`src/rtl/demux_tdm4_pkg.sv`:
```
// Shared definitions for the 4-slot TDM demultiplexer.
// Contents:
//   state_t   - frame-lock state (HUNT = no lock, RUN = capturing)
//   NUM_SLOTS - channel slots per frame
//   slot_t    - slot index type (2 bits)
package demux_tdm4_pkg;

    typedef enum logic {
        HUNT = 1'b0,
        RUN  = 1'b1
    } state_t;

    localparam int NUM_SLOTS = 4;

    typedef logic [1:0] slot_t;

endpackage : demux_tdm4_pkg

```
`src/rtl/demux_tdm4_slot_cnt.sv`:
```
// Bit / slot position counter for the TDM demultiplexer.
// The counter tracks the position of the NEXT bit to be sampled.
// Ports:
//   clk      - clock, rising edge
//   rst      - synchronous active-high reset
//   en       - advance by one bit position
//   restart  - the current bit is slot 0 bit 0; jump to the position after it
//   clear    - return to slot 0 bit 0
//   bit_idx  - bit position within the current slot
//   slot_idx - current slot
//   last_bit - bit_idx is the final bit of a slot
module tdm_slot_cnt
    import demux_tdm4_pkg::*;
#(
    parameter int WIDTH = 4,
    localparam int BW   = (WIDTH > 1) ? $clog2(WIDTH) : 1
) (
    input  logic          clk,
    input  logic          rst,
    input  logic          en,
    input  logic          restart,
    input  logic          clear,
    output logic [BW-1:0] bit_idx,
    output slot_t         slot_idx,
    output logic          last_bit
);

    assign last_bit = (bit_idx == BW'(WIDTH - 1));

    // Position register: clear beats restart, restart beats a plain advance.
    always_ff @(posedge clk) begin
        if (rst || clear) begin
            bit_idx  <= '0;
            slot_idx <= 2'd0;
        end else if (restart) begin
            // With one-bit slots, bit 0 of slot 0 is also its last bit.
            if (WIDTH == 1) begin
                bit_idx  <= '0;
                slot_idx <= 2'd1;
            end else begin
                bit_idx  <= BW'(1);
                slot_idx <= 2'd0;
            end
        end else if (en) begin
            if (last_bit) begin
                bit_idx  <= '0;
                slot_idx <= slot_idx + 2'd1;  // wraps 3 -> 0 at frame end
            end else begin
                bit_idx  <= bit_idx + BW'(1);
                slot_idx <= slot_idx;
            end
        end else begin
            bit_idx  <= bit_idx;
            slot_idx <= slot_idx;
        end
    end

endmodule : tdm_slot_cnt

```
`src/rtl/demux_tdm4.sv`:
```
// Four-slot TDM serial demultiplexer.
// A serial stream carries frames of four WIDTH-bit slots, LSB first, with a
// sync marker on the first bit of slot 0. Bits are assembled into per-slot
// shadow words; when a frame completes, all four words are published at once.
// Ports:
//   clk, rst          - clock and synchronous active-high reset
//   in                - serial data
//   sync              - frame start marker (qualified by en)
//   en                - bit sample enable; all state holds when low
//   out0..out3        - last complete frame, slots 0..3
//   sel1, sel0        - slot index of the next bit to be sampled
//   frame_valid       - one-cycle pulse when out0..out3 update
//   sync_err          - one-cycle pulse on a framing error
module demux_tdm4
    import demux_tdm4_pkg::*;
#(
    parameter int WIDTH = 4
) (
    input  logic             clk,
    input  logic             rst,
    input  logic             in,
    input  logic             sync,
    input  logic             en,
    output logic [WIDTH-1:0] out0,
    output logic [WIDTH-1:0] out1,
    output logic [WIDTH-1:0] out2,
    output logic [WIDTH-1:0] out3,
    output logic             sel1,
    output logic             sel0,
    output logic             frame_valid,
    output logic             sync_err
);

    localparam int BW = (WIDTH > 1) ? $clog2(WIDTH) : 1;

    state_t           state;
    logic [WIDTH-1:0] shadow [NUM_SLOTS];
    logic [BW-1:0]    bit_idx;
    slot_t            slot_idx;
    logic             last_bit;
    logic             cnt_adv;
    logic             cnt_restart;
    logic             cnt_clear;
    logic             at_start;
    logic             frame_done;
    logic [WIDTH-1:0] cap_word;

    tdm_slot_cnt #(
        .WIDTH (WIDTH)
    ) u_cnt (
        .clk      (clk),
        .rst      (rst),
        .en       (cnt_adv),
        .restart  (cnt_restart),
        .clear    (cnt_clear),
        .bit_idx  (bit_idx),
        .slot_idx (slot_idx),
        .last_bit (last_bit)
    );

    // The counter is cleared throughout HUNT, so it reads slot 0 there too.
    assign sel1 = slot_idx[1];
    assign sel0 = slot_idx[0];

    assign at_start   = (bit_idx == '0) && (slot_idx == 2'd0);
    assign frame_done = cnt_adv && last_bit && (slot_idx == 2'd3);

    // Counter control and the current slot word with the incoming bit merged.
    always_comb begin
        cnt_adv     = 1'b0;
        cnt_restart = 1'b0;
        cnt_clear   = 1'b0;
        cap_word    = shadow[slot_idx];
        cap_word[bit_idx] = in;
        if (en) begin
            case (state)
                HUNT: begin
                    if (sync) begin
                        cnt_restart = 1'b1;
                    end else begin
                        cnt_clear = 1'b0;
                    end
                end
                RUN: begin
                    if (at_start && !sync) begin
                        cnt_clear = 1'b1;        // lost lock
                    end else if (!at_start && sync) begin
                        cnt_restart = 1'b1;      // early sync: realign
                    end else begin
                        cnt_adv = 1'b1;
                    end
                end
                default: begin
                    cnt_clear = 1'b1;
                end
            endcase
        end else begin
            cnt_adv = 1'b0;
        end
    end

    // Frame-lock FSM, shadow capture and registered outputs.
    always_ff @(posedge clk) begin
        if (rst) begin
            state       <= HUNT;
            out0        <= '0;
            out1        <= '0;
            out2        <= '0;
            out3        <= '0;
            frame_valid <= 1'b0;
            sync_err    <= 1'b0;
            for (int i = 0; i < NUM_SLOTS; i++) begin
                shadow[i] <= '0;
            end
        end else begin
            frame_valid <= 1'b0;
            sync_err    <= 1'b0;
            if (en) begin
                case (state)
                    HUNT: begin
                        if (sync) begin
                            for (int i = 0; i < NUM_SLOTS; i++) begin
                                shadow[i] <= '0;
                            end
                            shadow[0] <= WIDTH'(in);
                            state     <= RUN;
                        end else begin
                            state <= HUNT;
                        end
                    end
                    RUN: begin
                        if (at_start && !sync) begin
                            sync_err <= 1'b1;
                            state    <= HUNT;
                        end else if (!at_start && sync) begin
                            // Partial frame dropped; this bit opens a new one.
                            sync_err <= 1'b1;
                            for (int i = 0; i < NUM_SLOTS; i++) begin
                                shadow[i] <= '0;
                            end
                            shadow[0] <= WIDTH'(in);
                        end else begin
                            shadow[slot_idx] <= cap_word;
                            if (frame_done) begin
                                // Slot 3 is not yet in its shadow; use the merged word.
                                out0        <= shadow[0];
                                out1        <= shadow[1];
                                out2        <= shadow[2];
                                out3        <= cap_word;
                                frame_valid <= 1'b1;
                            end else begin
                                frame_valid <= 1'b0;
                            end
                        end
                    end
                    default: begin
                        state <= HUNT;
                    end
                endcase
            end else begin
                state <= state;
            end
        end
    end

endmodule : demux_tdm4

```
`config.mk`:
```
export PLATFORM = ihp-sg13g2
export DESIGN_NAME = demux_tdm4
export DESIGN_NICKNAME = d
export VERILOG_FILES = /design/src/rtl/demux_tdm4_pkg.sv /design/src/rtl/demux_tdm4_slot_cnt.sv /design/src/rtl/demux_tdm4.sv
export SDC_FILE = /design/constraint.sdc
export NUM_CORES = 1
export LEC_CHECK = 0
export CORE_MARGIN = 20
export CORE_UTILIZATION = 55
export CTS_BUF_LIST = sg13g2_buf_4
export CTS_CLUSTER_DIAMETER = 60
export DETAILED_ROUTE_END_ITERATION = 7
export DONT_BUFFER_PORTS = 1
export GPL_ROUTABILITY_DRIVEN = 0
export PLACE_DENSITY = 0.72
export SYNTH_ARGS = -nofsm -noshare
export SYNTH_HDL_FRONTEND = slang
export SYNTH_SLANG_ARGS = --single-unit
```
`constraint.sdc`:
```
create_clock -name clk -period 1.09 [get_ports clk]
set_input_delay 0.109 -clock clk [delete_from_list [all_inputs] [get_ports clk]]
set_output_delay 0.109 -clock clk [all_outputs]
set_load 0.03 [all_outputs]
```
==> flow_summary.ini, run 1 <==
[critical_path]
critPathTopFamily = simple AND/OR/NAND/NOR gates
critical_path_class = flip-flop to flip-flop
reg2reg_depth = 5
slowest_stage = dfrbpq_2
critPathCaptureType = flip-flop
worstPathCellList = nor4_2 -> a21oi_2 -> buf_2 -> nor3_2 -> a21o_1
path_depth = 5
crit_path_start_kind = flip-flop
max_stage_delay_ns = 0.22
required_ns = 1.20
cp_num_buf_inv = 1
worstPathArrival_ns = 1.16
critical_path.max_fanout = 6

[timing]
maxSlewHeadroom = 0.897
drv_fanout = 0
period_minus_slack_ns = 1.05
worst_slew_pin_slew_ns = 0.259
setup_slack_ns = 0.0420
setup_violations = 0
max_freq_mhz = 954
fin_hold_ws_ns = -0.0715
drv_slew = 0
tns_ns = 0
fin_skew_ns = 0.00667
finalCritPeriodShare = 0.961
hold_viol = 21
rsz0062_at_grt = true

[power_and_ir_drop]
combPwrFrac = 0.031
power_density_nw_per_um2 = 658
finalPower_mw = 2.80
p_leak_nw = 129
seqPwrFrac = 0.730
p_int_mw = 2.39
p_sw_frac = 0.146
p_clk_frac = 0.239
switchingPower_uw = 409
ir_worst_vdd_mv = 4.00

[routing]
wl_metal4_um = 163
drtIter0Drc = 64
metal2_length_mm = 3.13
vias = 1483
drc = 0
wire_per_inst_um = 21.7
detail-route-antenna-nets = 0
viasPerCell = 5.47
wl_mm = 5.88
metal3_length_mm = 2.58
dr.pass1.iters = 4

[cts]
cts-buffers-inserted = 9
cts_tree = built
clockBufferDepth = 2
worstSkewPairLatency_ns = 0.23
clkTransAtPathRegs_ns = 0.05
root_buffer = buf_4
cts.sinks = 41
h-tree-depth = 3

[synthesis]
synth.avg_cell_area_sq_um = 18.6
synth-seq-cells = 41
synthesis.area_sq_um = 3640
synth_top_cell_by_area = dfrbpq_1
yosysWarningCount = 1
ys.flop_type = dfrbpq_1
synth_top_area_share = 0.552
ys_types = 28
synthCells = 196
ys_seq_area_frac = 0.552
synthTopCellsByArea = dfrbpq_1 (55%), nand2_1 (7.2%), a21o_1 (4.5%), mux4_1 (4.2%), a21oi_1 (3.7%)

[flow_run]
maxCapViolations = 0

[final_layout]
area_growth_pct = 17.1
layout-drive-gt1-share = 0.140
layout_common_cells = tiehi (41), dfrbpq_1 (36), nand2_1 (34)
final_common_cell = tiehi
final_cell_area_sq_um = 4260
final_net_count = 271
multi_input_area_sq_um = 1510
fill_cells = 316
seq_area_sq_um = 2020
antenna_cells = 0

[floorplanning]
fp-row-count = 20
die_y_um = 121
core_sq_um = 6130
io_pins = 25
start_util = 0.594
fp.dieArea_sq_um = 14700
n_tap_cell = 0
die_w_um = 121

[place]
hpwl_mm = 4.46
placed_cell_area_sq_um = 3940
io_buffer_count = 0
pre_cts_ws_ns = -0.0871

[global_routing]
grt_start_max_net_pins = 31
grt_overflow = 0
grt_pass1_vias = 1522
antenna_found_initial = 0
track_usage = 0.0588
grt_pass1_wl_mm = 9.41

[outcome]
status = complete, but fails checks
violations = hold timing

[hold_path]
hold_class = input pin to flip-flop
min_path_cells = 1
==> worst register-to-register path, stage delays in order, from the launching register on <==
cell and delay [ns]:
dfrbpq_2 0.22, nor4_2 0.20, a21oi_2 0.12, buf_2 0.11, nor3_2 0.14, a21o_1 0.14
==> synthesized netlist by cell type, types with 2 or more instances <==
| master | count |
|---|---|
| nand2b_1 | 2 |
| nor2_1 | 14 |
| nor3_2 | 5 |
| nor3_1 | 5 |
| a21oi_1 | 15 |
| o21ai_1 | 8 |
| buf_1 | 3 |
| or3_1 | 2 |
| xnor2_1 | 5 |
| buf_8 | 2 |
| mux2_1 | 4 |
| and2_1 | 8 |
| nand2_1 | 36 |
| buf_2 | 4 |
| a21o_1 | 13 |
| mux4_1 | 4 |
| nor4_1 | 2 |
| inv_1 | 8 |
| dfrbpq_1 | 41 |
| nor2b_1 | 5 |
| nor4_2 | 3 |
==> metal layers <==
layer	vias to the layer above	track usage	part of all wire
Metal1	803	-	-
Metal2	643	0.152	0.53
Metal3	35	0.0900	0.44
Metal4	2	0.000656	0.028
Metal5	-	0	0.0010
==> registers in the layout (all words and copies together) (netlist names), 2 cells and up, named ones only <==
name            cells
out1                4
out2                4
out3                4
u_cnt.bit_idx       2
u_cnt.slot_idx      2
shadow             16
out0                4
==> cell type report <==
class / instances / share of cell area
tie cells: 41 / 0.0698
clock inverters: 7 / 0.00894
repair buffers: 28 / 0.0536
flip-flops and latches: 41 / 0.473
clock buffers: 9 / 0.0306
inverters: 8 / 0.0102
multi-input cells: 137 / 0.354
==> through the flow <==
stage | instances | utilization
floorplan | 236 | -
global placement | 243 | 0.643
detailed placement | 243 | 0.643
CTS | 262 | 0.675
global route | 271 | 0.695
finish | 271 | 0.695
==> repair_timing <==
action                                  in CTS  in global routing
setup buffers                                3                  9
hold endpoints to repair                    21                 21
pin swaps                                    1                 11
gates resized for setup                      1                 16
endpoints found under the setup margin      21                 35
==> power groups by stage <==
stage	Sequential [mW]	Combinational [mW]	Clock [mW]
2_1_floorplan	2.07	0.0717	0
3_3_place_gp	2.07	0.0738	0
3_5_place_dp	2.07	0.0763	0
4_1_cts	2.04	0.0768	0.690
5_1_grt	2.04	0.0956	0.754
6_report	2.05	0.0864	0.671
==> cells by family after synthesis <==
kind of cell              synth area share
DFF                                  0.552
buffers and inverters               0.0409
xor gates and xnor gates            0.0199
and+or+nand+nor                      0.214
muxes                               0.0618
other                              0.00199
AOI/OAI and AO/OA                    0.110
==> final timing paths <==
path / slack, ns / to / from
worst min register to register: 0.31 / shadow[3][2] / shadow[3][2]
worst max-delay path: 0.04 / shadow[2][2] / u_cnt.bit_idx[0]
worst min-delay path: -0.07 / state / rst
worst max register to register: 0.04 / shadow[2][2] / u_cnt.bit_idx[0]
Note: power is estimated with default switching activity, not from simulation.
==> inputs of run 2 (changes only) <==
--- a/config.mk
+++ b/config.mk
@@ -6,13 +6,13 @@
 export NUM_CORES = 1
 export LEC_CHECK = 0
 export CORE_MARGIN = 20
-export CORE_UTILIZATION = 55
+export CORE_UTILIZATION = 63
 export CTS_BUF_LIST = sg13g2_buf_4
 export CTS_CLUSTER_DIAMETER = 60
 export DETAILED_ROUTE_END_ITERATION = 7
 export DONT_BUFFER_PORTS = 1
 export GPL_ROUTABILITY_DRIVEN = 0
-export PLACE_DENSITY = 0.72
+export PLACE_DENSITY = 0.81
 export SYNTH_ARGS = -nofsm -noshare
 export SYNTH_HDL_FRONTEND = slang
 export SYNTH_SLANG_ARGS = --single-unit
==> flow_summary.ini, run 2 (synthesis results as in run 1) <==
[outcome]
status = complete, but fails checks
violations = fanout limit, setup timing

[routing]
wire_per_inst_um = 22.9
drc = 0
vias = 1585
viasPerCell = 5.72
detail-route-antenna-nets = 0
wl_mm = 6.34
drtIter0Drc = 92
dr.pass1.iters = 4

[power_and_ir_drop]
p_leak_nw = 91.7
power_density_nw_per_um2 = 652
ir_worst_vdd_mv = 4.50
finalPower_mw = 2.81

[timing]
worst_slew_pin_slew_ns = 0.446
setup_violations = 1
fin_skew_ns = 0.00575
maxSlewHeadroom = 0.822
finalCritPeriodShare = 1.00
period_minus_slack_ns = 1.09
drv_fanout = 1
drv_slew = 0
max_freq_mhz = 916
hold_viol = 0
rsz0062_at_grt = true
fin_hold_ws_ns = 0.0209
tns_ns = -0.00174
setup_slack_ns = -0.00174

[critical_path]
worstPathArrival_ns = 1.18
r2r_start = state
critical_path_class = flip-flop to flip-flop
regToRegSetupSlack_ns = -0.002
crit_path_start_kind = flip-flop
critPathCaptureType = flip-flop
worstPathCellList = nand2_2 -> nor3_2 -> nor2b_2 -> buf_4 -> nand2_1 -> a21oi_1
critical_path.max_fanout = 8
max_stage_delay_ns = 0.21
required_ns = 1.18
slowest_stage = nor2b_2
worstSetupStartpoint = state
cp_num_buf_inv = 1
critPathTopFamily = simple AND/OR/NAND/NOR gates

[final_layout]
largest_register_ffs = 16
area_growth_pct = 18.3
final_net_count = 277
final_cell_area_sq_um = 4310
final_common_cell = tiehi
layout.cells.non_filler = 277
antenna_cells = 0
layout-drive-gt1-share = 0.126
final_util = 0.791
multi_input_area_sq_um = 1500
largest_register = shadow
seq_area_sq_um = 2020
fill_cells = 215
layout_common_cells = tiehi (41), dfrbpq_1 (37), nand2_1 (34)

[floorplanning]
fp-row-count = 19
io_pins = 25
n_tap_cell = 0
start_util = 0.669
die_w_um = 116
fp.dieArea_sq_um = 13500
die_y_um = 116
core_sq_um = 5450

[cts]
cts.sinks = 41
worstSkewPairLatency_ns = 0.23
clkTransAtPathRegs_ns = 0.05
clockBufferDepth = 2
h-tree-depth = 3
root_buffer = buf_4
cts_tree = built
cts-buffers-inserted = 9

[global_routing]
metal2_usage = 0.165
busiest_layer = Metal2
grt_pass1_wl_mm = 9.37
grt_pass1_vias = 1445
track_usage = 0.0627
use_metal3 = 0.0951
use_metal4 = 0
grt_start_max_net_pins = 31
grt_overflow = 0
antenna_found_initial = 0

[place]
io_buffer_count = 0
hpwl_mm = 4.40
placed_cell_area_sq_um = 3930
pre_cts_ws_ns = -0.0714
dpl.cell_count = 241

[hold_path]
hold_class = input pin to flip-flop
min_from = sync

[flow_run]
maxCapViolations = 0
## run 2: cell count changes in the layout (fill, tap and decap cells not counted), moves of 2 or more
cell           previous run  this run
buf_1                    22        27
a21oi_1                  13        15
a21oi_2                   3         1
dlygate4sd3_1             0         2
## run 2: where the power goes
group / internal, mW / switching [mW] / total, mW
Clock: 0.322 / 0.339 / 0.662
Combinational: 0.0365 / 0.0639 / 0.100
Sequential: 2.04 / 0.00687 / 2.05
## run 2: path summary, 6_finish.rpt
kind	endpoint	cells after the start
worst max register to register	out1[0]	6
worst min-delay path	state	2
worst max-delay path	out1[0]	6
worst min register to register	shadow[3][3]	2
## run 2: metal layers
metal,share of wire,up-vias,routed length [um]
Metal1,-,811,-
Metal2,0.54,708,3430
Metal3,0.40,62,2540
Metal4,0.054,4,342
Metal5,0.0043,-,27
## run 2: worst reg2reg max path: cells and delay by family, from the launching register on
family                 cells  stage delay (ns)
buffers and inverters      1             0.16
AOI/OAI and AO/OA          1             0.07
DFF                        1             0.20
and+or+nand+nor            4             0.53
## run 2: final cells by class
| cell class | count | area share |
|---|---|---|
| clock buffer | 9 | 0.0303 |
| clock inverter | 7 | 0.00885 |
| inverter | 8 | 0.0101 |
| multi-input combinational | 137 | 0.349 |
| sequential | 41 | 0.468 |
| tie | 41 | 0.0691 |
| timing repair buffer | 34 | 0.0649 |
## run 2: repair_timing
| action | 4_1_cts | 5_1_grt |
|---|---|---|
| setup buffers | 4 | 14 |
| endpoints found under the hold margin | 21 | 21 |
| pin swaps | 2 | 11 |
| gates resized for setup | 4 | 10 |
| endpoints found under the setup margin | 23 | 33 |
==> inputs of run 3 (changes only) <==
--- a/config.mk
+++ b/config.mk
@@ -6,13 +6,13 @@
 export NUM_CORES = 1
 export LEC_CHECK = 0
 export CORE_MARGIN = 20
-export CORE_UTILIZATION = 63
+export CORE_UTILIZATION = 50
 export CTS_BUF_LIST = sg13g2_buf_4
 export CTS_CLUSTER_DIAMETER = 60
 export DETAILED_ROUTE_END_ITERATION = 7
 export DONT_BUFFER_PORTS = 1
 export GPL_ROUTABILITY_DRIVEN = 0
-export PLACE_DENSITY = 0.81
+export PLACE_DENSITY = 0.66
 export SYNTH_ARGS = -nofsm -noshare
 export SYNTH_HDL_FRONTEND = slang
 export SYNTH_SLANG_ARGS = --single-unit
==> flow_summary.ini, run 3 (synthesis results as in run 1) <==
[cts]
h-tree-depth = 3
cts-buffers-inserted = 9
root_buffer = buf_4
clockBufferDepth = 2
worstSkewPairLatency_ns = 0.22
cts.sinks = 41
clkTransAtPathRegs_ns = 0.05
cts_tree = built

[critical_path]
slowest_stage = dfrbpq_2
critPathCaptureType = flip-flop
worstPathCellList = nor4_2 -> buf_2 -> nand2_2 -> xnor2_1 -> a21o_2 -> a21oi_1
crit_path_start_kind = flip-flop
worstPathArrival_ns = 1.17
worst_r2r_endpoint = u_cnt.bit_idx[1]
reg2reg_depth = 6
critical_path.max_fanout = 7
critical_path_class = flip-flop to flip-flop
required_ns = 1.19
r2r_start = u_cnt.bit_idx[0]
regToRegSetupSlack_ns = 0.02
max_stage_delay_ns = 0.22

[floorplanning]
n_tap_cell = 0
die_w_um = 125
io_pins = 25
start_util = 0.540
die_y_um = 125
core_sq_um = 6740
fp.dieArea_sq_um = 15700
fp-row-count = 21

[global_routing]
antenna_found_initial = 0
use_metal3 = 0.0881
grt_overflow = 0
busiest_layer = Metal2
metal2_usage = 0.137
grt_pass1_vias = 1503
grt_pass1_wl_mm = 9.53
grt_start_max_net_pins = 31
use_metal4 = 0.00210
track_usage = 0.0551

[timing]
setup_violations = 0
worst_slew_pin_slew_ns = 0.440
finalCritPeriodShare = 0.980
maxSlewHeadroom = 0.824
max_freq_mhz = 936
setup_slack_ns = 0.0217
period_minus_slack_ns = 1.07
hold_viol = 0
drv_slew = 0
fin_skew_ns = 0.00444
drv_fanout = 1

[routing]
drc = 0
wire_per_inst_um = 23.9
detail-route-antenna-nets = 0
vias = 1585
wl_mm = 6.61
dr.pass1.iters = 4
viasPerCell = 5.74
drtIter0Drc = 145

[final_layout]
antenna_cells = 0
final_net_count = 276
layout-drive-gt1-share = 0.167
largest_register = shadow
area_growth_pct = 20.6
layout_common_cells = tiehi (41), dfrbpq_1 (35), nand2_1 (33)
final_common_cell = tiehi
largest_register_ffs = 16
final_util = 0.651

[power_and_ir_drop]
power_density_nw_per_um2 = 641
p_clk_frac = 0.235
p_sw_frac = 0.147
switchingPower_uw = 413
combPwrFrac = 0.039
seqPwrFrac = 0.727
p_int_mw = 2.40
ir_worst_vdd_mv = 9.06
p_leak_nw = 166

[hold_path]
hold_class = input pin to flip-flop
min_to = state
min_from = en
min_path_cells = 2

[place]
io_buffer_count = 0
hpwl_mm = 4.61
pre_cts_ws_ns = -0.0804

[outcome]
status = complete, but fails checks
violations = fanout limit

[flow_run]
maxCapViolations = 0
-- run 3: cell types whose count changed in the layout (fill, tap and decap cells not counted), moves of 2 or more --
cell      change
buf_1         -7
buf_8         +3
dfrbpq_1      -2
dfrbpq_2      +2
nor2_1        -2
nor2_2        +2
-- run 3: worst max-delay path, delay by kind of cell, from the launching register on --
kind            cells  cell delay [ns]
xor+xnor            1             0.10
compound gates      2             0.23
simple gates        2             0.26
buf+inv             1             0.13
flops               1             0.22
-- run 3: cell type report --
class	count	area, sq um
repair buffers	33	339
fillers	336	2350
clock inverters	7	38.1
inverters	8	43.5
clock buffers	9	131
multi-input cells	137	1520
flip-flops and latches	41	2020
tie cells	41	298
-- run 3: per-stage QoR --
stage / instances / area, sq um / hold slack [ns] / total power [mW] / setup TNS, ns
after floorplan: 236 / 3930 / 0.221 / 2.14 / 0
after global placement: 241 / 3940 / 0.182 / 2.14 / -0.620
after detailed placement: 241 / 3940 / 0.187 / 2.15 / -0.921
after CTS: 263 / 4160 / -0.0566 / 2.81 / -0.375
after global routing: 276 / 4390 / 0.0106 / 2.91 / -0.173
final: 276 / 4390 / 0.0322 / 2.82 / 0
-- run 3: how the worst max path moves through the flow --
stage	startpoint	end	slack, ns	depth (start not counted)
after floorplan	u_cnt.slot_idx[0]	shadow[3][0]	0.002	5
after global placement	u_cnt.bit_idx[0]	out0[2]	-0.07	6
after detailed placement	u_cnt.bit_idx[0]	out3[3]	-0.08	6
after CTS	u_cnt.bit_idx[1]	shadow[0][1]	-0.04	6
after global routing	u_cnt.bit_idx[0]	out1[0]	-0.04	7
final	u_cnt.bit_idx[0]	u_cnt.bit_idx[1]	0.02	6
-- run 3: repair_timing --
item	CTS	global route
pin swaps	2	6
setup buffers	6	10
endpoints found under the setup margin	28	34
hold endpoints to repair	21	21
gates resized for setup	0	19
-- run 3: power by group through the flow --
stage | Clock [mW] | Sequential, mW | Combinational (mW)
3_3_place_gp | 0 | 2.07 | 0.0729
3_5_place_dp | 0 | 2.07 | 0.0748
2_1_floorplan | 0 | 2.07 | 0.0717
6_report | 0.661 | 2.05 | 0.109
5_1_grt | 0.744 | 2.04 | 0.118
4_1_cts | 0.690 | 2.04 | 0.0772
-- run 3: per-layer routing --
layer	share of wire	wire (um)
Metal3	0.42	2750
Metal5	0.00061	4
Metal4	0.055	366
Metal2	0.53	3490
